This run uses the ASAP7 PDK with modified .lib files. The gates' delay, capacitance and power values were changed, so the results differ from those of the original ASAP7. The other PDK files (.lef, .gds, wire RC) are unchanged.

<file path="config.mk">
export PLATFORM = asap7
export DESIGN_NAME = stage_pipe_flat
export DESIGN_NICKNAME = d
export VERILOG_FILES = /design/src/rtl/stage_pipe_pkg.sv /design/src/rtl/stage_pipe_if.sv /design/src/rtl/stage_pipe_slot.sv /design/src/rtl/stage_pipe.sv /design/src/flat_wrapper.sv
export SDC_FILE = /design/constraint.sdc
export NUM_CORES = 1
export LEC_CHECK = 0
export ABC_AREA = 1
export BC_NLDM_LIB_FILES = /design/modified/asap7sc7p5t_AO_RVT_FF_nldm_211120.lib /design/modified/asap7sc7p5t_INVBUF_RVT_FF_nldm_220122.lib /design/modified/asap7sc7p5t_OA_RVT_FF_nldm_211120.lib /design/modified/asap7sc7p5t_SIMPLE_RVT_FF_nldm_211120.lib /design/modified/asap7sc7p5t_SEQ_RVT_FF_nldm_220123.lib
export CORE_UTILIZATION = 64
export CORNER = BC
export CTS_CLUSTER_DIAMETER = 30
export DETAILED_ROUTE_END_ITERATION = 6
export DONT_BUFFER_PORTS = 1
export PLACE_DENSITY = 0.94
export SYNTH_ARGS = -nofsm -noshare
export SYNTH_HDL_FRONTEND = slang
export SYNTH_SLANG_ARGS = --single-unit
</file>
<file path="constraint.sdc">
# times in ps, capacitances in fF
create_clock -name clk -period 590 [get_ports clk]
set_input_delay 59 -clock clk [delete_from_list [all_inputs] [get_ports clk]]
set_output_delay 59 -clock clk [all_outputs]
set_load 2 [all_outputs]
</file>
<file path="src/rtl/stage_pipe_pkg.sv">
// stage_pipe_pkg: shared constants, types and helpers
// for the stage_pipe valid/ready slot chain.
package stage_pipe_pkg;

    localparam int MAX_STAGES = 8;
    localparam int COUNT_W    = 16;

    typedef logic [COUNT_W-1:0] count_t;

    function automatic int occ_w(input int stages);
        return $clog2(stages + 1);
    endfunction

endpackage

</file>
<file path="src/rtl/stage_pipe_if.sv">
// stage_pipe_if: upstream and downstream valid/ready bundle
// of stage_pipe; slave is the pipe side, master the user side.
interface stage_pipe_if #(
    parameter int DATA_W = 8
);

    logic              in_valid;
    logic              in_ready;
    logic [DATA_W-1:0] in_data;
    logic              out_valid;
    logic              out_ready;
    logic [DATA_W-1:0] out_data;

    modport master (
        output in_valid,
        output in_data,
        output out_ready,
        input  in_ready,
        input  out_valid,
        input  out_data
    );

    modport slave (
        input  in_valid,
        input  in_data,
        input  out_ready,
        output in_ready,
        output out_valid,
        output out_data
    );

endinterface

</file>
<file path="src/rtl/stage_pipe_slot.sv">
// stage_pipe_slot: one valid/data register of the chain;
// accepts a beat whenever it is empty or being drained.
module stage_pipe_slot
    import stage_pipe_pkg::*;
#(
    parameter int DATA_W = 8
) (
    input  logic              clk,
    input  logic              rst_n,
    input  logic              flush,
    input  logic              i_valid,
    input  logic [DATA_W-1:0] i_data,
    output logic              o_ready,
    input  logic              i_ready_next,
    output logic              o_valid,
    output logic [DATA_W-1:0] o_data
);

    logic              r_valid;
    logic [DATA_W-1:0] r_data;

    assign o_ready = !r_valid || i_ready_next;
    assign o_valid = r_valid;
    assign o_data  = r_data;

    // Valid bit: flush empties the slot, otherwise it follows
    // the upstream valid whenever the slot can take a beat.
    always_ff @(posedge clk or negedge rst_n) begin
        if (!rst_n) begin
            r_valid <= 1'b0;
        end else if (flush) begin
            r_valid <= 1'b0;
        end else if (o_ready) begin
            r_valid <= i_valid;
        end
    end

    // Payload: only loads on an accepted beat, so it holds
    // steady while the slot is stalled; no reset needed.
    always_ff @(posedge clk) begin
        if (o_ready && i_valid) begin
            r_data <= i_data;
        end
    end

endmodule

</file>
<file path="src/rtl/stage_pipe.sv">
// stage_pipe: STAGES-deep valid/ready register chain.
// Define STAGE_PIPE_CNT_EN to add the xfer_count port.
module stage_pipe
    import stage_pipe_pkg::*;
#(
    parameter int DATA_W = 8,
    parameter int STAGES = 2
) (
    input  logic                       clk,
    input  logic                       rst_n,
    input  logic                       flush,
    stage_pipe_if.slave                bus,
    output logic [occ_w(STAGES)-1:0]   occupancy
`ifdef STAGE_PIPE_CNT_EN
    ,
    output logic [COUNT_W-1:0]         xfer_count
`endif
);

    localparam int OCC_W = occ_w(STAGES);

    if (STAGES < 1 || STAGES > MAX_STAGES) begin : g_bad_stages
        $error("stage_pipe: STAGES must be 1..MAX_STAGES");
    end
    if (DATA_W < 1 || DATA_W > 64) begin : g_bad_width
        $error("stage_pipe: DATA_W must be 1..64");
    end

    logic [STAGES:0]   w_valid;
    logic [STAGES:0]   w_ready;
    logic [DATA_W-1:0] w_data [STAGES+1];
    logic              w_in_fire;
    logic              w_out_fire;
    logic [OCC_W-1:0]  r_occ;

    assign w_valid[0]      = bus.in_valid;
    assign w_data[0]       = bus.in_data;
    assign w_ready[STAGES] = bus.out_ready;

    assign bus.in_ready  = w_ready[0] && !flush && rst_n;
    assign bus.out_valid = w_valid[STAGES];
    assign bus.out_data  = w_data[STAGES];

    assign w_in_fire  = bus.in_valid && bus.in_ready;
    assign w_out_fire = w_valid[STAGES] && bus.out_ready;

    for (genvar k = 0; k < STAGES; k++) begin : g_slot
        stage_pipe_slot #(
            .DATA_W (DATA_W)
        ) u_slot (
            .clk          (clk),
            .rst_n        (rst_n),
            .flush        (flush),
            .i_valid      (w_valid[k]),
            .i_data       (w_data[k]),
            .o_ready      (w_ready[k]),
            .i_ready_next (w_ready[k+1]),
            .o_valid      (w_valid[k+1]),
            .o_data       (w_data[k+1])
        );
    end

    // Occupancy: only the ends of the chain change the beat
    // count; internal slot-to-slot moves leave it unchanged.
    always_ff @(posedge clk or negedge rst_n) begin
        if (!rst_n) begin
            r_occ <= '0;
        end else if (flush) begin
            r_occ <= '0;
        end else if (w_in_fire && !w_out_fire) begin
            r_occ <= r_occ + 1'b1;
        end else if (!w_in_fire && w_out_fire) begin
            r_occ <= r_occ - 1'b1;
        end
    end

    assign occupancy = r_occ;

`ifdef STAGE_PIPE_CNT_EN
    count_t r_xfer;

    // Output transfer counter; a drain during flush still
    // completed, so flush does not touch it.
    always_ff @(posedge clk or negedge rst_n) begin
        if (!rst_n) begin
            r_xfer <= '0;
        end else if (w_out_fire) begin
            r_xfer <= r_xfer + 1'b1;
        end
    end

    assign xfer_count = r_xfer;
`endif

endmodule

</file>
<file path="src/flat_wrapper.sv">
// flat-port wrapper written by rule: the top's interface ports become plain ports
module stage_pipe_flat import stage_pipe_pkg::*;
#(
    parameter int DATA_W = 8,
    parameter int STAGES = 2
)
  (clk, rst_n, flush, occupancy, bus_in_valid, bus_in_data, bus_out_ready, bus_in_ready, bus_out_valid, bus_out_data);
  stage_pipe_if #(.DATA_W(DATA_W)) bus_i ();
  input  logic clk;
  input  logic rst_n;
  input  logic flush;
  output logic [occ_w(STAGES)-1:0] occupancy;
  input wire logic [$bits(bus_i.in_valid)-1:0] bus_in_valid;
  input wire logic [$bits(bus_i.in_data)-1:0] bus_in_data;
  input wire logic [$bits(bus_i.out_ready)-1:0] bus_out_ready;
  output wire logic [$bits(bus_i.in_ready)-1:0] bus_in_ready;
  output wire logic [$bits(bus_i.out_valid)-1:0] bus_out_valid;
  output wire logic [$bits(bus_i.out_data)-1:0] bus_out_data;
  assign bus_i.in_valid = bus_in_valid;
  assign bus_i.in_data = bus_in_data;
  assign bus_i.out_ready = bus_out_ready;
  assign bus_in_ready = bus_i.in_ready;
  assign bus_out_valid = bus_i.out_valid;
  assign bus_out_data = bus_i.out_data;
  stage_pipe #(.DATA_W(DATA_W), .STAGES(STAGES)) u_core (.clk(clk), .rst_n(rst_n), .flush(flush), .bus(bus_i), .occupancy(occupancy));
endmodule
</file>
<file path="asap7_excerpts/config.mk">
# Some lines of asap7/config.mk
# The design's config.mk overrides what is set with ?=.
export DONT_USE_CELLS          = *x1p*_ASAP7* *xp*_ASAP7*
export DONT_USE_CELLS          += SDF* ICG*
export MIN_ROUTING_LAYER       ?= M2
export MIN_CLK_ROUTING_LAYER   ?= M4
export MAX_ROUTING_LAYER       ?= M7
</file>
<file path="asap7_excerpts/tech.lef">
# Some lines of asap7/lef/asap7_tech_1x_201209.lef
LAYER M2
  TYPE ROUTING ;
  DIRECTION HORIZONTAL ;
  WIDTH 0.018 ;
  PITCH 0.045 0.036 ;
END M2
LAYER M3
  TYPE ROUTING ;
  DIRECTION VERTICAL ;
  PITCH 0.036 ;
  WIDTH 0.018 ;
END M3
LAYER M4
  TYPE ROUTING ;
  DIRECTION HORIZONTAL ;
  PITCH 0.048 ;
  WIDTH 0.024 ;
END M4
LAYER M5
  TYPE ROUTING ;
  DIRECTION VERTICAL ;
  PITCH 0.048 ;
  WIDTH 0.024 ;
END M5
LAYER M6
  TYPE ROUTING ;
  DIRECTION HORIZONTAL ;
  PITCH 0.064 ;
  WIDTH 0.032 ;
END M6
LAYER M7
  TYPE ROUTING ;
  DIRECTION VERTICAL ;
  PITCH 0.064 ;
  WIDTH 0.032 ;
  TYPE ROUTING ;
  DIRECTION VERTICAL ;
END M7
# Some lines of asap7/lef/asap7sc7p5t_28_R_1x_220121a.lef
SITE asap7sc7p5t
  CLASS CORE ;
  SIZE 0.054 BY 0.270 ;
END asap7sc7p5t
</file>
<file path="asap7_excerpts/setRC.tcl">
# Some lines of asap7/setRC.tcl
# Resistance in kohm and capacitance in fF, per um of wire. Final timing uses extracted values instead.
set_layer_rc -layer M2 -resistance 4.62311E-02 -capacitance 1.84542E-01
set_layer_rc -layer M3 -resistance 3.63251E-02 -capacitance 1.53955E-01
set_layer_rc -layer M4 -resistance 2.03083E-02 -capacitance 1.89434E-01
set_layer_rc -layer M5 -resistance 1.93005E-02 -capacitance 1.71593E-01
set_layer_rc -layer M6 -resistance 1.18619E-02 -capacitance 1.76146E-01
set_layer_rc -layer M7 -resistance 1.25311E-02 -capacitance 1.47030E-01
set_wire_rc -signal -resistance 3.23151E-02 -capacitance 1.73323E-01
set_wire_rc -clock -resistance 5.13971E-02 -capacitance 1.44549E-01
</file>
<file path="asap7_excerpts/modified/cells.lib">
/* modified .lib: these are not the original PDK's values */
/* An excerpt, not the whole library; the values are the modified ones that the flow read. It holds,
   for a selection of cell families, the type with the most instances after synthesis of the first
   run. Some cells of the worst setup path after layout of the first run are included. Some of that
   path's arcs have their delay table, with only the index points near the path's slews and loads.
   Further tables are examples, with their first few index points only. All files have the units and
   conditions of the first. Everything else is left out. */
/* /design/modified/asap7sc7p5t_AO_RVT_FF_nldm_211120.lib (modified) */
library (asap7sc7p5t_AO_RVT_FF_nldm_211120) {
  delay_model : table_lookup;
  capacitive_load_unit (1,ff);
  leakage_power_unit : "1pW";
  time_unit : "1ps";
  voltage_unit : "1V";
  input_threshold_pct_fall : 50;
  input_threshold_pct_rise : 50;
  nom_voltage : 0.77;
  output_threshold_pct_fall : 50;
  output_threshold_pct_rise : 50;
  slew_lower_threshold_pct_fall : 10;
  slew_lower_threshold_pct_rise : 10;
  slew_upper_threshold_pct_fall : 90;
  slew_upper_threshold_pct_rise : 90;
  lu_table_template (delay_template_7x7_x1) {
    variable_1 : input_net_transition;
    variable_2 : total_output_net_capacitance;
  }
  cell (AO21x1_ASAP7_75t_R) {
    area : 0.08748;
    leakage_power () {
      value : 90.2166;
    }
    pin (Y) {
      direction : output;
      function : "(A1 * A2) + (B)";
      timing () {
        related_pin : "A1";
        timing_sense : positive_unate;
        timing_type : combinational;
        cell_rise (delay_template_7x7_x1) {
          index_1 ("5, 10");
          index_2 ("0.72, 1.44, 2.88");
          values ( \
            "12.6747, 15.0129, 19.201", \
            "13.5772, 15.9192, 20.1017" \
          );
        }
      }
    }
    pin (A1) {
      direction : input;
      capacitance : 0.483606;
      rise_capacitance : 0.483606;
      fall_capacitance : 0.477046;
    }
    pin (A2) {
      direction : input;
      capacitance : 0.494655;
      rise_capacitance : 0.494655;
      fall_capacitance : 0.494521;
    }
    pin (B) {
      direction : input;
      capacitance : 0.494881;
      rise_capacitance : 0.488918;
      fall_capacitance : 0.494881;
    }
  }
}
/* /design/modified/asap7sc7p5t_INVBUF_RVT_FF_nldm_220122.lib (modified) */
library (asap7sc7p5t_INVBUF_RVT_FF_nldm_211120) {
  lu_table_template (delay_template_7x7_x1) {
    variable_1 : input_net_transition;
    variable_2 : total_output_net_capacitance;
  }
  cell (BUFx3_ASAP7_75t_R) {
    area : 0.08748;
    leakage_power () {
      value : 185.26;
    }
    pin (Y) {
      direction : output;
      function : "A";
      timing () {
        related_pin : "A";
        timing_sense : positive_unate;
        timing_type : combinational;
        cell_rise (delay_template_7x7_x1) {
          index_1 ("5, 10, 20");
          index_2 ("1.44, 2.88, 5.76");
          values ( \
            "14.1509, 16.1903, 19.7256", \
            "16.0159, 18.0287, 21.5506", \
            "19.3071, 21.3439, 24.8812" \
          );
        }
      }
    }
    pin (A) {
      direction : input;
      capacitance : 0.728189;
      rise_capacitance : 0.728034;
      fall_capacitance : 0.728189;
    }
  }
  cell (INVx1_ASAP7_75t_R) {
    area : 0.04374;
    leakage_power () {
      value : 24.7883;
    }
    pin (Y) {
      direction : output;
      function : "!A";
      timing () {
        related_pin : "A";
        timing_sense : negative_unate;
        timing_type : combinational;
        cell_rise (delay_template_7x7_x1) {
          index_1 ("5, 10");
          index_2 ("0.72, 1.44");
          values ( \
            "7.87653, 10.8715", \
            "10.118, 13.4218" \
          );
        }
      }
    }
    pin (A) {
      direction : input;
      capacitance : 0.64953;
      rise_capacitance : 0.649494;
      fall_capacitance : 0.64953;
    }
  }
}
/* /design/modified/asap7sc7p5t_OA_RVT_FF_nldm_211120.lib (modified) */
library (asap7sc7p5t_OA_RVT_FF_nldm_211120) {
  lu_table_template (delay_template_7x7_x1) {
    variable_1 : input_net_transition;
    variable_2 : total_output_net_capacitance;
  }
  cell (OA21x2_ASAP7_75t_R) {
    area : 0.10206;
    leakage_power () {
      value : 139.704;
    }
    pin (Y) {
      direction : output;
      function : "(A1 * B) + (A2 * B)";
      timing () {
        related_pin : "A1";
        timing_sense : positive_unate;
        timing_type : combinational;
        cell_rise (delay_template_7x7_x1) {
          index_1 ("5, 10, 20");
          index_2 ("1.44, 2.88");
          values ( \
            "18.6205, 21.6333", \
            "20.3604, 23.3739", \
            "23.6963, 26.6787" \
          );
        }
      }
    }
    pin (A1) {
      direction : input;
      capacitance : 0.550338;
      rise_capacitance : 0.543007;
      fall_capacitance : 0.550338;
    }
    pin (A2) {
      direction : input;
      capacitance : 0.577156;
      rise_capacitance : 0.577156;
      fall_capacitance : 0.577095;
    }
    pin (B) {
      direction : input;
      capacitance : 0.566326;
      rise_capacitance : 0.566326;
      fall_capacitance : 0.560034;
    }
  }
}
/* /design/modified/asap7sc7p5t_SIMPLE_RVT_FF_nldm_211120.lib (modified) */
library (asap7sc7p5t_SIMPLE_RVT_FF_nldm_250407) {
  lu_table_template (delay_template_7x7) {
    variable_1 : input_net_transition;
    variable_2 : total_output_net_capacitance;
  }
  power_lut_template (power_template_7x7) {
    variable_1 : input_transition_time;
    variable_2 : total_output_net_capacitance;
  }
  cell (AND2x2_ASAP7_75t_R) {
    area : 0.08748;
    cell_leakage_power : 97.7868;
    leakage_power () {
      value : 97.7868;
    }
    pin (Y) {
      direction : output;
      function : "(A * B)";
      timing () {
        related_pin : "A";
        timing_sense : positive_unate;
        timing_type : combinational;
        cell_rise (delay_template_7x7) {
          index_1 ("20, 40");
          index_2 ("1.44, 2.88");
          values ( \
            "25.5554, 29.2614", \
            "29.2474, 33.0266" \
          );
        }
      }
    }
    pin (A) {
      direction : input;
      capacitance : 0.610769;
      rise_capacitance : 0.610769;
      fall_capacitance : 0.598575;
    }
    pin (B) {
      direction : input;
      capacitance : 0.623172;
      rise_capacitance : 0.62223;
      fall_capacitance : 0.623172;
    }
  }
  cell (NAND2x1_ASAP7_75t_R) {
    area : 0.08748;
    cell_leakage_power : 108.804;
    leakage_power () {
      value : 108.804;
    }
    pin (Y) {
      direction : output;
      function : "(!A) + (!B)";
      timing () {
        related_pin : "B";
        timing_sense : negative_unate;
        timing_type : combinational;
        cell_rise (delay_template_7x7) {
          index_1 ("10, 20, 40");
          index_2 ("1.44, 2.88");
          values ( \
            "11.2055, 15.6959", \
            "14.5092, 19.5092", \
            "19.1987, 25.7628" \
          );
        }
      }
      internal_power () {
        related_pin : "B";
        rise_power (power_template_7x7) {
          index_1 ("5, 10");
          index_2 ("0.72, 1.44");
          values ( \
            "0.287481, 0.31431", \
            "0.2622, 0.285476" \
          );
        }
      }
    }
    pin (A) {
      direction : input;
      capacitance : 0.809235;
      rise_capacitance : 0.809235;
      fall_capacitance : 0.783983;
    }
    pin (B) {
      direction : input;
      capacitance : 0.810412;
      rise_capacitance : 0.809205;
      fall_capacitance : 0.810412;
    }
  }
  cell (NOR2x1_ASAP7_75t_R) {
    area : 0.08748;
    cell_leakage_power : 35.3221;
    leakage_power () {
      value : 35.3221;
    }
    pin (Y) {
      direction : output;
      function : "(!A * !B)";
      internal_power () {
        related_pin : "B";
        rise_power (power_template_7x7) {
          index_1 ("5, 10, 20");
          index_2 ("0.72, 1.44");
          values ( \
            "0.635227, 0.649907", \
            "0.618905, 0.631079", \
            "0.616021, 0.622198" \
          );
        }
      }
    }
    pin (A) {
      direction : input;
      capacitance : 0.838869;
      rise_capacitance : 0.810618;
      fall_capacitance : 0.838869;
    }
    pin (B) {
      direction : input;
      capacitance : 0.850226;
      rise_capacitance : 0.850226;
      fall_capacitance : 0.848717;
    }
  }
  cell (NOR2x2_ASAP7_75t_R) {
    area : 0.1458;
    pin (Y) {
      direction : output;
      function : "(!A * !B)";
      timing () {
        related_pin : "A";
        timing_sense : negative_unate;
        timing_type : combinational;
        cell_fall (delay_template_7x7) {
          index_1 ("40, 80, 160");
          index_2 ("1.44, 2.88, 5.76");
          values ( \
            "16.2574, 19.834, 25.7561", \
            "21.1652, 25.785, 33.5777", \
            "27.9297, 33.8557, 44.0015" \
          );
        }
      }
    }
    pin (A) {
      direction : input;
      capacitance : 1.6234;
      rise_capacitance : 1.56986;
      fall_capacitance : 1.6234;
    }
    pin (B) {
      direction : input;
      capacitance : 1.71447;
      rise_capacitance : 1.71447;
      fall_capacitance : 1.71122;
    }
  }
  cell (TIEHIx1_ASAP7_75t_R) {
    area : 0.04374;
    cell_leakage_power : 1.107;
    leakage_power () {
      value : 1.107;
    }
    pin (H) {
      direction : output;
      function : "1";
    }
  }
  cell (XNOR2x2_ASAP7_75t_R) {
    area : 0.16038;
    cell_leakage_power : 151.278;
    leakage_power () {
      value : 151.278;
    }
    pin (Y) {
      direction : output;
      function : "(A * B) + (!A * !B)";
      timing () {
        related_pin : "A";
        timing_sense : non_unate;
        timing_type : combinational;
        cell_rise (delay_template_7x7) {
          index_1 ("5, 10");
          index_2 ("1.44, 2.88");
          values ( \
            "20.3206, 22.5426", \
            "21.4529, 23.6802" \
          );
        }
      }
    }
    pin (A) {
      direction : input;
      capacitance : 1.19046;
      rise_capacitance : 1.18341;
      fall_capacitance : 1.19046;
    }
    pin (B) {
      direction : input;
      capacitance : 1.11577;
      rise_capacitance : 1.11577;
      fall_capacitance : 1.01004;
    }
  }
}
/* /design/modified/asap7sc7p5t_SEQ_RVT_FF_nldm_220123.lib (modified) */
library (asap7sc7p5t_SEQ_RVT_FF_nldm_220123) {
  lu_table_template (delay_template_7x7) {
    variable_1 : input_net_transition;
    variable_2 : total_output_net_capacitance;
  }
  power_lut_template (passive_power_template_7x1) {
    variable_1 : input_transition_time;
  }
  cell (DFFASRHQNx1_ASAP7_75t_R) {
    area : 0.37908;
    pin (QN) {
      direction : output;
      function : "IQN";
      timing () {
        related_pin : "CLK";
        timing_sense : non_unate;
        timing_type : rising_edge;
        cell_rise (delay_template_7x7) {
          index_1 ("10, 20, 40, 80");
          index_2 ("1.44, 2.88, 5.76");
          values ( \
            "66.3616, 75.5768, 90.8649", \
            "70.6405, 79.8549, 95.1478", \
            "76.8447, 86.0617, 101.353", \
            "84.9819, 94.1931, 109.476" \
          );
        }
      }
    }
    pin (CLK) {
      direction : input;
      capacitance : 0.377364;
      rise_capacitance : 0.377364;
      fall_capacitance : 0.377219;
    }
    pin (D) {
      direction : input;
      capacitance : 0.467572;
      rise_capacitance : 0.467572;
      fall_capacitance : 0.465383;
    }
    pin (RESETN) {
      direction : input;
      capacitance : 0.602182;
      rise_capacitance : 0.602182;
      fall_capacitance : 0.600227;
    }
    pin (SETN) {
      direction : input;
      capacitance : 0.873345;
      rise_capacitance : 0.871582;
      fall_capacitance : 0.873345;
    }
    ff (IQN,IQNN) {
      clear : "!SETN";
      clocked_on : "CLK";
      next_state : "!D";
      preset : "!RESETN";
    }
  }
  cell (DFFHQNx1_ASAP7_75t_R) {
    area : 0.2916;
    leakage_power () {
      value : 164.261;
    }
    pin (QN) {
      direction : output;
      function : "IQN";
    }
    pin (CLK) {
      direction : input;
      capacitance : 0.391508;
      rise_capacitance : 0.388087;
      fall_capacitance : 0.391508;
      internal_power () {
        when : "(!D * !QN)";
        fall_power (passive_power_template_7x1) {
          index_1 ("5, 10, 20");
          values ( \
            "0.744537, 0.738527, 0.733178" \
          );
        }
      }
    }
    pin (D) {
      direction : input;
      capacitance : 0.466012;
      rise_capacitance : 0.466012;
      fall_capacitance : 0.464442;
    }
    ff (IQN,IQNN) {
      clocked_on : "CLK";
      next_state : "!D";
    }
  }
}
</file>
Results with the modified .lib:
# The excerpt's cells in the synthesized netlist of the first run
# synth_cells_by_type
lib_cell	count	area_um2
DFFHQNx1	16	4.666
INVx1	13	0.569
NAND2x1	11	0.962
NOR2x1	11	0.962
OA21x2	9	0.919
AO21x1	8	0.700
DFFASRHQNx1	4	1.516
BUFx3	2	0.175
XNOR2x2	1	0.160
NOR2x2	1	0.146
AND2x2	1	0.087
TIEHIx1	1	0.044
other types (7)	16	1.866
all cells	94	12.772

# Worst setup path after layout of the first run, arc by arc
# Loads are pin plus wire capacitance. Wire resistance can move a delay away from a plain table lookup.
# layout_path_start
path_type	register -> output
launch_clock_arrival_ps	39.5
# layout_arcs
lib_cell	pins	edge_in_out	wire_delay_in_ps	input_slew_ps	load_cap_fF	cell_delay_ps	t_out_ps
DFFASRHQNx1	CLK to QN	rise to rise	0.0	24.5	3.19	82.8	122.3
NOR2x2	A to Y	rise to fall	0.3	46.7	3.47	22.0	144.6
NAND2x1	B to Y	fall to rise	0.2	24.9	1.79	16.9	161.7
AND2x2	A to Y	rise to rise	0.2	20.3	2.16	27.4	189.2
# layout_capture
t_arrival_ps	189.4
required_time_ps	531.0
slack_ps	341.6

Results with the modified .lib:
==> flow_metrics.py, run 1 <==
metrics = {
    "worst_setup_path": {
        "start_kind": "flip-flop",
        "cp.arrival_ps": 189,
        "timing.rr.start": "u_core.g_slot[1].u_slot.o_valid",
        "crit_path_max_fanout": 4,
        "end_kind": "output pin",
        "r2r.worst_path.cells": 5,
        "cp.required_ps": 531,
        "regToRegSetupSlack_ps": 353,
        "crit_type": "reg2out",
        "worst_r2r_endpoint": "u_core.occupancy[1]",
    },
    "drt": {
        "ant_nets": 0,
        "drt_wl_total_microns": 179,
        "drt-initial-drc-count": 2,
        "drc": 0,
        "route.vias.total": 731,
        "avgRoutedWirePerCell_microns": 1.35,
        "drtPass1Iterations": 3,
        "viasPerCell": 5.50,
    },
    "global_routing": {
        "grt_usage": 0.0552,
        "grt_pass1_vias": 705,
        "grt_max_degree": 20,
        "grt_remaining_overflow": 0,
        "grt_pass1_wl_microns": 291,
    },
    "timing": {
        "tightestPinTransition_ps": 99.0,
        "max_slew_margin": 0.691,
        "hold_viol": 0,
        "rsz0062_at_grt": "false",
        "fmax_mhz": 4030,
        "setup_violations": 0,
        "final.min_clock_period_ps": 248,
        "holdWs_ps": 9.34,
        "finalCritPeriodShare": 0.421,
        "fin_setup_tns_ps": 0,
        "finClkSkew_ps": 2.52,
        "slew_viol_final": 0,
    },
    "worst_hold_path": {
        "hold_depth": 1,
        "worstHoldStart": "bus_in_data[5]",
        "holdPathEnd": "u_core.g_slot[0].u_slot.o_data[5]",
        "hold_class": "in2reg",
    },
    "synth": {
        "synth-warning-count": 1,
        "synth_area_sq_um": 12.8,
        "ys.flop_type": "DFFHQNx1",
        "synthArstFlopShare": 0.200,
        "syn_inst": 94,
        "synth_compound_area_frac": 0.191,
        "synth_xor_area_frac": 0.0251,
        "syn_area_per_cell_sq_um": 0.136,
        "ys_types": 19,
        "ys_ff_latch": 20,
        "synthAdderAreaFrac": 0,
        "synth_comb_area_leader": "simple AND/OR/NAND/NOR gates",
        "seq_area_frac_synth": 0.484,
        "synth-simple-area-share": 0.207,
    },
    "placed_design": {
        "gp_congestion": 0.485,
        "port_buffers": 0,
        "postPlaceCellArea_sq_um": 13.5,
        "dpl.hpwl_microns": 145,
    },
    "clocking": {
        "ctsResizeCount": 0,
        "h-tree-depth": 1,
        "cts_setup_buffers": 0,
        "cts_buffer_depth": 2,
        "root_buffer": "BUFx2",
        "numCtsBuffers": 3,
        "hold_buffers": 2,
        "insertion_delay_ps": 40,
        "cts.clk_slew.worst_paths_ps": 25,
        "clock-sinks": 20,
        "cts_tree": "done",
    },
    "floorplan": {
        "die_h_microns": 6.47,
        "num_rows": 16,
        "dieArea_sq_um": 41.8,
        "coreArea_sq_um": 19.1,
        "dieWidth_microns": 6.47,
        "ios": 25,
        "start_util": 0.668,
    },
    "layout": {
        "finish.utilization": 0.736,
        "syn2layout_area_growth_pct": 10.2,
        "multi_input_area_sq_um": 5.39,
        "n_antenna_cell": 0,
        "nFillCells": 91,
        "fin_area_sq_um": 14.1,
        "drive_gt1_frac": 0.238,
        "nNetsFinal": 115,
        "register_area_sq_um": 6.18,
    },
    "run": {
        "cap_viol_max_count": 0,
    },
    "power": {
        "powerDensity_mw_per_mm2": 7800,
        "vdd_drop_max_mv": 2.29,
        "leakagePower_nw": 8.02,
    },
    "run_status": {
        "status": "completed",
    },
}
critical path, stage by stage, from the launching register on:
cell,delay [ps]
DFFASRHQNx1,83
NOR2x2,22
NAND2x1,17
AND2x2,27
area by class of cell:
type,instances,share of cell area
flip-flops and latches,20,0.439
multi-input cells,53,0.383
well taps,32,0.0663
inverters,17,0.0591
clock buffers,4,0.0238
repair buffers,3,0.0155
tie cells,4,0.0124
worst max path at each step:
stage	from	end	slack, ps	depth (start not counted)
3_3_place_gp	u_core.g_slot[1].u_slot.o_valid	u_core.occupancy[1]	362	5
6_report	u_core.g_slot[1].u_slot.o_valid	bus_in_ready	342	3
4_1_cts	u_core.g_slot[1].u_slot.o_valid	bus_in_ready	341	3
2_1_floorplan	u_core.g_slot[1].u_slot.o_valid	u_core.g_slot[1].u_slot.o_data[3]	388	5
3_5_place_dp	u_core.g_slot[1].u_slot.o_valid	u_core.occupancy[1]	355	5
5_1_grt	u_core.g_slot[1].u_slot.o_valid	bus_in_ready	336	3
Yosys cell counts, drive strengths merged, types with 3 or more instances:
library cell  count  area, sq um
AO21              8        0.700
AOI21             4        0.467
BUF               3        0.321
DFFASRHQN         4         1.52
DFFHQN           16         4.67
INV              17        0.831
NAND2            11        0.962
NAND3             3        0.481
NOR2             12         1.11
OA21              9        0.919
OAI21             3        0.350
through the flow:
step	power (mW)	cells	worst slack, ps
after floorplan	0.0864	97	388
after global placement	0.0874	126	362
after detailed placement	0.0880	126	355
after CTS	0.110	132	341
after global routing	0.113	133	336
final	0.110	133	342
power by group:
| group | leakage, nW | total (mW) | internal (mW) | switching [mW] |
|---|---|---|---|---|
| combinational | 4.59 | 0.0237 | 0.0102 | 0.0135 |
| clock | 0.324 | 0.0232 | 0.0102 | 0.0130 |
| sequential | 3.11 | 0.0628 | 0.0591 | 0.00369 |
| total | 8.02 | 0.110 | 0.0795 | 0.0302 |
state kept, by name, indices dropped and copies added (netlist names):
name,flops
u_core.occupancy,2
u_core.g_slot.u_slot.o_data,16
u_core.g_slot.u_slot.o_valid,2
cells in the final DEF (no fill, tap or decap):
cell type / netlist / layout
AND2x2: 1 / 1
AO21x1: 8 / 8
AOI21x1: 4 / 4
BUFx2: 0 / 6
BUFx5: 0 / 1
DFFASRHQNx1: 4 / 4
DFFHQNx1: 16 / 16
INVx1: 13 / 13
INVx2: 2 / 2
INVx3: 2 / 2
NAND2x1: 11 / 11
NAND3x1: 3 / 3
NOR2x1: 11 / 11
NOR2x2: 1 / 1
OA21x2: 9 / 9
OAI21x1: 3 / 3
TIEHIx1: 1 / 4
XNOR2x2: 1 / 1
XOR2x2: 1 / 1
per-layer routing:
metal | wire [microns] | vias up | global-route usage | share of wire
M7 | 0 | - | 0 | 0
M6 | 0 | 0 | 0 | 0
M5 | 16 | 0 | 0.0328 | 0.089
M4 | 19 | 19 | 0.0280 | 0.11
M3 | 79 | 43 | 0.105 | 0.44
M2 | 64 | 372 | 0.108 | 0.36
M1 | - | 297 | - | -
logic make-up after synthesis:
family / count (synthesis)
AO/OA/AOI/OAI: 24
XOR/XNOR: 2
buffers and inverters: 20
flip-flops: 20
other: 1
AND/OR/NAND/NOR: 27
Power figures use the tool's default switching activity.
==> inputs of run 2 (changes only) <==
Settings changed: CORE_UTILIZATION 64 to 60, PLACE_DENSITY 0.94 to 0.9.
Clock period 590 ps to 250 ps, I/O delays scaled along.
Results with the modified .lib:
==> run 2 against run 1 <==
Die area is 4.6% higher. Power is 150% higher. Worst setup slack worse by 310 ps. Clock power is 140% higher. Cell count is 17% higher.
==> flow_metrics.py, run 2 (synthesis gave the netlist of run 1 again) <==
metrics = {
    "run_status": {
        "status": "completed",
    },
    "timing": {
        "fmax_mhz": 4640,
        "hold_viol": 0,
        "setup_violations": 0,
        "tightestPinTransition_ps": 98.2,
        "finalCritPeriodShare": 0.861,
        "finClkSkew_ps": 1.73,
        "rsz0062_at_grt": "false",
        "slew_viol_final": 0,
        "fin_setup_tns_ps": 0,
        "final.min_clock_period_ps": 215,
        "max_slew_margin": 0.693,
    },
    "clocking": {
        "clock-sinks": 20,
        "cts.clk_slew.worst_paths_ps": 24,
        "hold_buffers": 25,
        "ctsResizeCount": 0,
        "cts_buffer_depth": 2,
        "root_buffer": "BUFx2",
        "h-tree-depth": 1,
        "numCtsBuffers": 3,
        "cts_tree": "done",
        "cts_setup_buffers": 0,
        "insertion_delay_ps": 40,
    },
    "layout": {
        "largest_reg_flops": 16,
        "nNetsFinal": 138,
        "nFillCells": 79,
        "final_cell_mix": "28 x BUFx2, 16 x DFFHQNx1, 13 x INVx1, 11 x NAND2x1, 11 x NOR2x1",
        "drive_gt1_frac": 0.379,
        "final_common_cell": "BUFx2",
        "syn2layout_area_growth_pct": 23.4,
        "n_antenna_cell": 0,
    },
    "power": {
        "leakagePower_nw": 9.46,
        "finalPower_mw": 0.269,
        "vdd_drop_max_mv": 5.88,
        "powerDensity_mw_per_mm2": 17100,
    },
    "worst_hold_path": {
        "hold_class": "in2reg",
    },
    "drt": {
        "avgRoutedWirePerCell_microns": 1.33,
        "drt_wl_total_microns": 208,
        "drc": 0,
        "drtPass1Iterations": 2,
        "viasPerCell": 5.31,
        "route.vias.total": 829,
        "ant_nets": 0,
        "drt-initial-drc-count": 25,
    },
    "run": {
        "cap_viol_max_count": 0,
    },
    "placed_design": {
        "port_buffers": 0,
        "gp_congestion": 0.495,
        "dpl.hpwl_microns": 141,
    },
    "worst_setup_path": {
        "cp.arrival_ps": 190,
        "crit_slowest_cell": "DFFASRHQNx1",
        "crit_type": "reg2out",
        "crit_chain": "NOR2x2 > NAND2x1 > AND2x2",
        "end_kind": "output pin",
        "crit_path_max_fanout": 4,
        "start_kind": "flip-flop",
        "critPathMaxStageDelay_ps": 83,
        "cp.required_ps": 225,
    },
    "global_routing": {
        "grt_max_degree": 17,
        "grt_pass1_vias": 829,
        "grt_remaining_overflow": 0,
        "grt_pass1_wl_microns": 339,
        "grt_usage": 0.0624,
    },
    "floorplan": {
        "start_util": 0.652,
        "coreArea_sq_um": 19.6,
        "num_rows": 16,
        "dieArea_sq_um": 43.7,
        "dieWidth_microns": 6.61,
        "ios": 25,
        "die_h_microns": 6.61,
    },
}
[run 2: cell count changes in the layout (fill, tap and decap cells not counted)]
| cell | previous run | this run |
|---|---|---|
| BUFx3 | 0 | 1 |
| BUFx2 | 6 | 28 |
[run 2: stage by stage]
step	setup slack, ps	instance area [sq um]	hold slack [ps]	utilization	instances
4_1_cts	35.7	15.8	1.17	0.804	156
3_3_place_gp	50.5	13.6	-1.68	0.694	127
6_report	34.7	15.8	1.67	0.804	156
3_5_place_dp	43.9	13.6	-1.69	0.694	127
5_1_grt	30.4	15.8	1.77	0.804	156
2_1_floorplan	47.7	12.9	-1.71	-	97
[run 2: worst max-delay path, delay by kind of cell, from the launching register on]
family / cells / cell delay (ps)
DFF: 1 / 83
and+or+nand+nor: 3 / 66
[run 2: final timing paths]
kind	startpoint	end	slack, ps	cells past startpoint
hold reg to reg	u_core.g_slot[0].u_slot.o_data[7]	u_core.g_slot[1].u_slot.o_data[7]	65	2
setup / recovery	u_core.g_slot[1].u_slot.o_valid	bus_in_ready	35	3
setup reg to reg	u_core.g_slot[1].u_slot.o_valid	u_core.occupancy[1]	40	5
min in group asynchronous	rst_n	u_core.occupancy[0]	6	4
hold / removal	bus_out_ready	u_core.occupancy[1]	2	4
max in group asynchronous	rst_n	u_core.g_slot[1].u_slot.o_valid	226	4
[run 2: layout make-up]
class | instances | area (sq um) | share of cell area
tie cells | 4 | 0.175 | 0.0111
repair buffers | 26 | 1.91 | 0.121
well taps | 32 | 0.933 | 0.0592
clock buffers | 4 | 0.335 | 0.0213
multi-input cells | 53 | 5.39 | 0.342
inverters | 17 | 0.831 | 0.0527
flip-flops and latches | 20 | 6.18 | 0.392
[run 2: layer usage]
metal / track usage / vias to the layer above / routed length (microns)
M7: 0 / - / 0
M6: 0 / 0 / 0
M5: 0.0331 / 0 / 17
M4: 0.0363 / 18 / 24
M3: 0.124 / 44 / 97
M2: 0.115 / 424 / 69
M1: - / 343 / -
[run 2: report_power, final]
group / total [mW] / internal (mW) / switching (mW) / leakage (nW)
Sequential: 0.148 / 0.140 / 0.00878 / 3.11
Combinational: 0.0659 / 0.0308 / 0.0351 / 6.03
Clock: 0.0551 / 0.0240 / 0.0311 / 0.324
Total: 0.269 / 0.194 / 0.0749 / 9.46
==> inputs of run 3 (changes only) <==
Settings changed: CELL_PAD_IN_SITES_DETAIL_PLACEMENT set to 0, CELL_PAD_IN_SITES_GLOBAL_PLACEMENT set to 1, CORE_ASPECT_RATIO set to 0.7, CORE_UTILIZATION 60 to 47, MAX_ROUTING_LAYER set to M5.
Results with the modified .lib:
==> run 3 against run 2 <==
Final area hardly changed. Critical path depth stayed put. Hold slack better by 3.7 ps. Power is 0.95% lower. Clock-buffer cell count stayed put. Cell count is 0.64% lower. Clock skew is 1.1 ps higher. Combinational power hardly changed.
==> flow_metrics.py, run 3 (synthesis gave the netlist of run 1 again) <==
metrics = {
    "run_status": {
        "status": "completed",
    },
    "floorplan": {
        "coreArea_sq_um": 24.9,
        "die_h_microns": 6.36,
        "ios": 25,
        "dieArea_sq_um": 52.4,
        "start_util": 0.512,
        "num_rows": 15,
        "dieWidth_microns": 8.23,
    },
    "global_routing": {
        "grtUsagem3": 0.0906,
        "grt_usage": 0.0634,
        "use_m4": 0.0325,
        "use_m2": 0.0947,
        "grt_pass1_wl_microns": 323,
        "grt_pass1_vias": 793,
        "grt_max_degree": 17,
        "gr-max-usage-layer": "M2",
        "grt_remaining_overflow": 0,
    },
    "drt": {
        "drt_wl_total_microns": 189,
        "viasPerCell": 5.29,
        "drtPass1Iterations": 2,
        "avgRoutedWirePerCell_microns": 1.22,
        "drc": 0,
        "ant_nets": 0,
        "drt-initial-drc-count": 4,
        "route.vias.total": 820,
    },
    "timing": {
        "hold_viol": 0,
        "fmax_mhz": 4700,
        "finalCritPeriodShare": 0.851,
        "tightestPinTransition_ps": 94.3,
        "fin_setup_tns_ps": 0,
        "max_slew_margin": 0.705,
        "finClkSkew_ps": 2.86,
        "setup_violations": 0,
        "rsz0062_at_grt": "false",
        "slew_viol_final": 0,
        "final.min_clock_period_ps": 213,
    },
    "layout": {
        "nNetsFinal": 139,
        "largest_reg_flops": 16,
        "stdcell_count": 155,
        "drive_gt1_frac": 0.384,
        "syn2layout_area_growth_pct": 23.5,
        "n_antenna_cell": 0,
        "final_cell_mix": "29 x BUFx2, 16 x DFFHQNx1, 13 x INVx1, 11 x NAND2x1, 11 x NOR2x1",
        "final_common_cell": "BUFx2",
    },
    "worst_setup_path": {
        "cp-startpoint": "u_core.g_slot[1].u_slot.o_valid",
        "end_kind": "output pin",
        "start_kind": "flip-flop",
        "crit_type": "reg2out",
        "crit_path_max_fanout": 4,
        "cp.required_ps": 225,
        "cp.arrival_ps": 188,
        "timing.rr.start": "u_core.g_slot[1].u_slot.o_valid",
        "r2r.worst_path.cells": 5,
        "regToRegSetupSlack_ps": 42,
        "worstSetupEndpoint": "bus_in_ready",
        "worst_r2r_endpoint": "u_core.occupancy[1]",
    },
    "clocking": {
        "hold_buffers": 25,
        "cts_setup_buffers": 0,
        "cts.clk_slew.worst_paths_ps": 24,
        "numCtsBuffers": 3,
        "insertion_delay_ps": 39,
        "clock-sinks": 20,
        "ctsResizeCount": 0,
        "root_buffer": "BUFx2",
        "cts_tree": "done",
        "cts_buffer_depth": 2,
        "h-tree-depth": 1,
    },
    "placed_design": {
        "dpl.hpwl_microns": 141,
        "dp.cells": 125,
        "port_buffers": 0,
        "gp_congestion": 0.511,
    },
    "worst_hold_path": {
        "hold_class": "in2reg",
    },
    "power": {
        "finalPower_mw": 0.267,
        "vdd_drop_max_mv": 2.66,
        "powerDensity_mw_per_mm2": 16900,
        "leakagePower_nw": 9.52,
    },
    "run": {
        "cap_viol_max_count": 0,
    },
}
run 3: critical path, stage by stage, from the launching register on:
cell and delay [ps]:
DFFASRHQNx1 82, NOR2x2 22, NAND2x1 17, AND2x2 27
run 3: per-stage QoR:
stage / hold slack (ps) / util / area (sq um) / worst slack [ps]
after floorplan: -1.71 / - / 12.9 / 47.7
after global placement: -1.68 / 0.543 / 13.5 / 50.0
after detailed placement: -1.68 / 0.543 / 13.5 / 44.0
after CTS: 1.06 / 0.630 / 15.7 / 36.7
after global routing: 3.27 / 0.633 / 15.8 / 32.9
final: 5.33 / 0.633 / 15.8 / 37.3
run 3: metal layers:
layer / wire [microns] / share of wire / vias up
M4: 22 / 0.12 / 22
M2: 72 / 0.38 / 407
M7: 0 / 0 / -
M6: 0 / 0 / 0
M1: - / - / 345
M3: 77 / 0.41 / 46
M5: 15 / 0.079 / 0
run 3: worst min path at each step:
stage	from	to	slack, ps	cells past startpoint
final	bus_in_data[5]	u_core.g_slot[0].u_slot.o_data[5]	5	3
after global routing	bus_in_data[6]	u_core.g_slot[0].u_slot.o_data[6]	3	3
after CTS	bus_out_ready	u_core.occupancy[1]	1	4
after detailed placement	rst_n	u_core.g_slot[0].u_slot.o_valid	-2	0
after global placement	rst_n	u_core.g_slot[0].u_slot.o_valid	-2	0
after floorplan	rst_n	u_core.g_slot[0].u_slot.o_valid	-2	0
run 3: where the power goes:
| group | switching, mW | internal (mW) |
|---|---|---|
| registers | 0.00850 | 0.140 |
| logic | 0.0348 | 0.0310 |
| clock network | 0.0290 | 0.0240 |
| total | 0.0722 | 0.195 |
run 3: layout make-up:
cell class | count | area, sq um
Tap cell | 30 | 0.875
Fill cell | 136 | 9.16
Multi-Input combinational cell | 53 | 5.39
Sequential cell | 20 | 6.18
Clock buffer | 4 | 0.335
Tie cell | 4 | 0.175
Inverter | 17 | 0.831
Timing Repair Buffer | 27 | 1.98
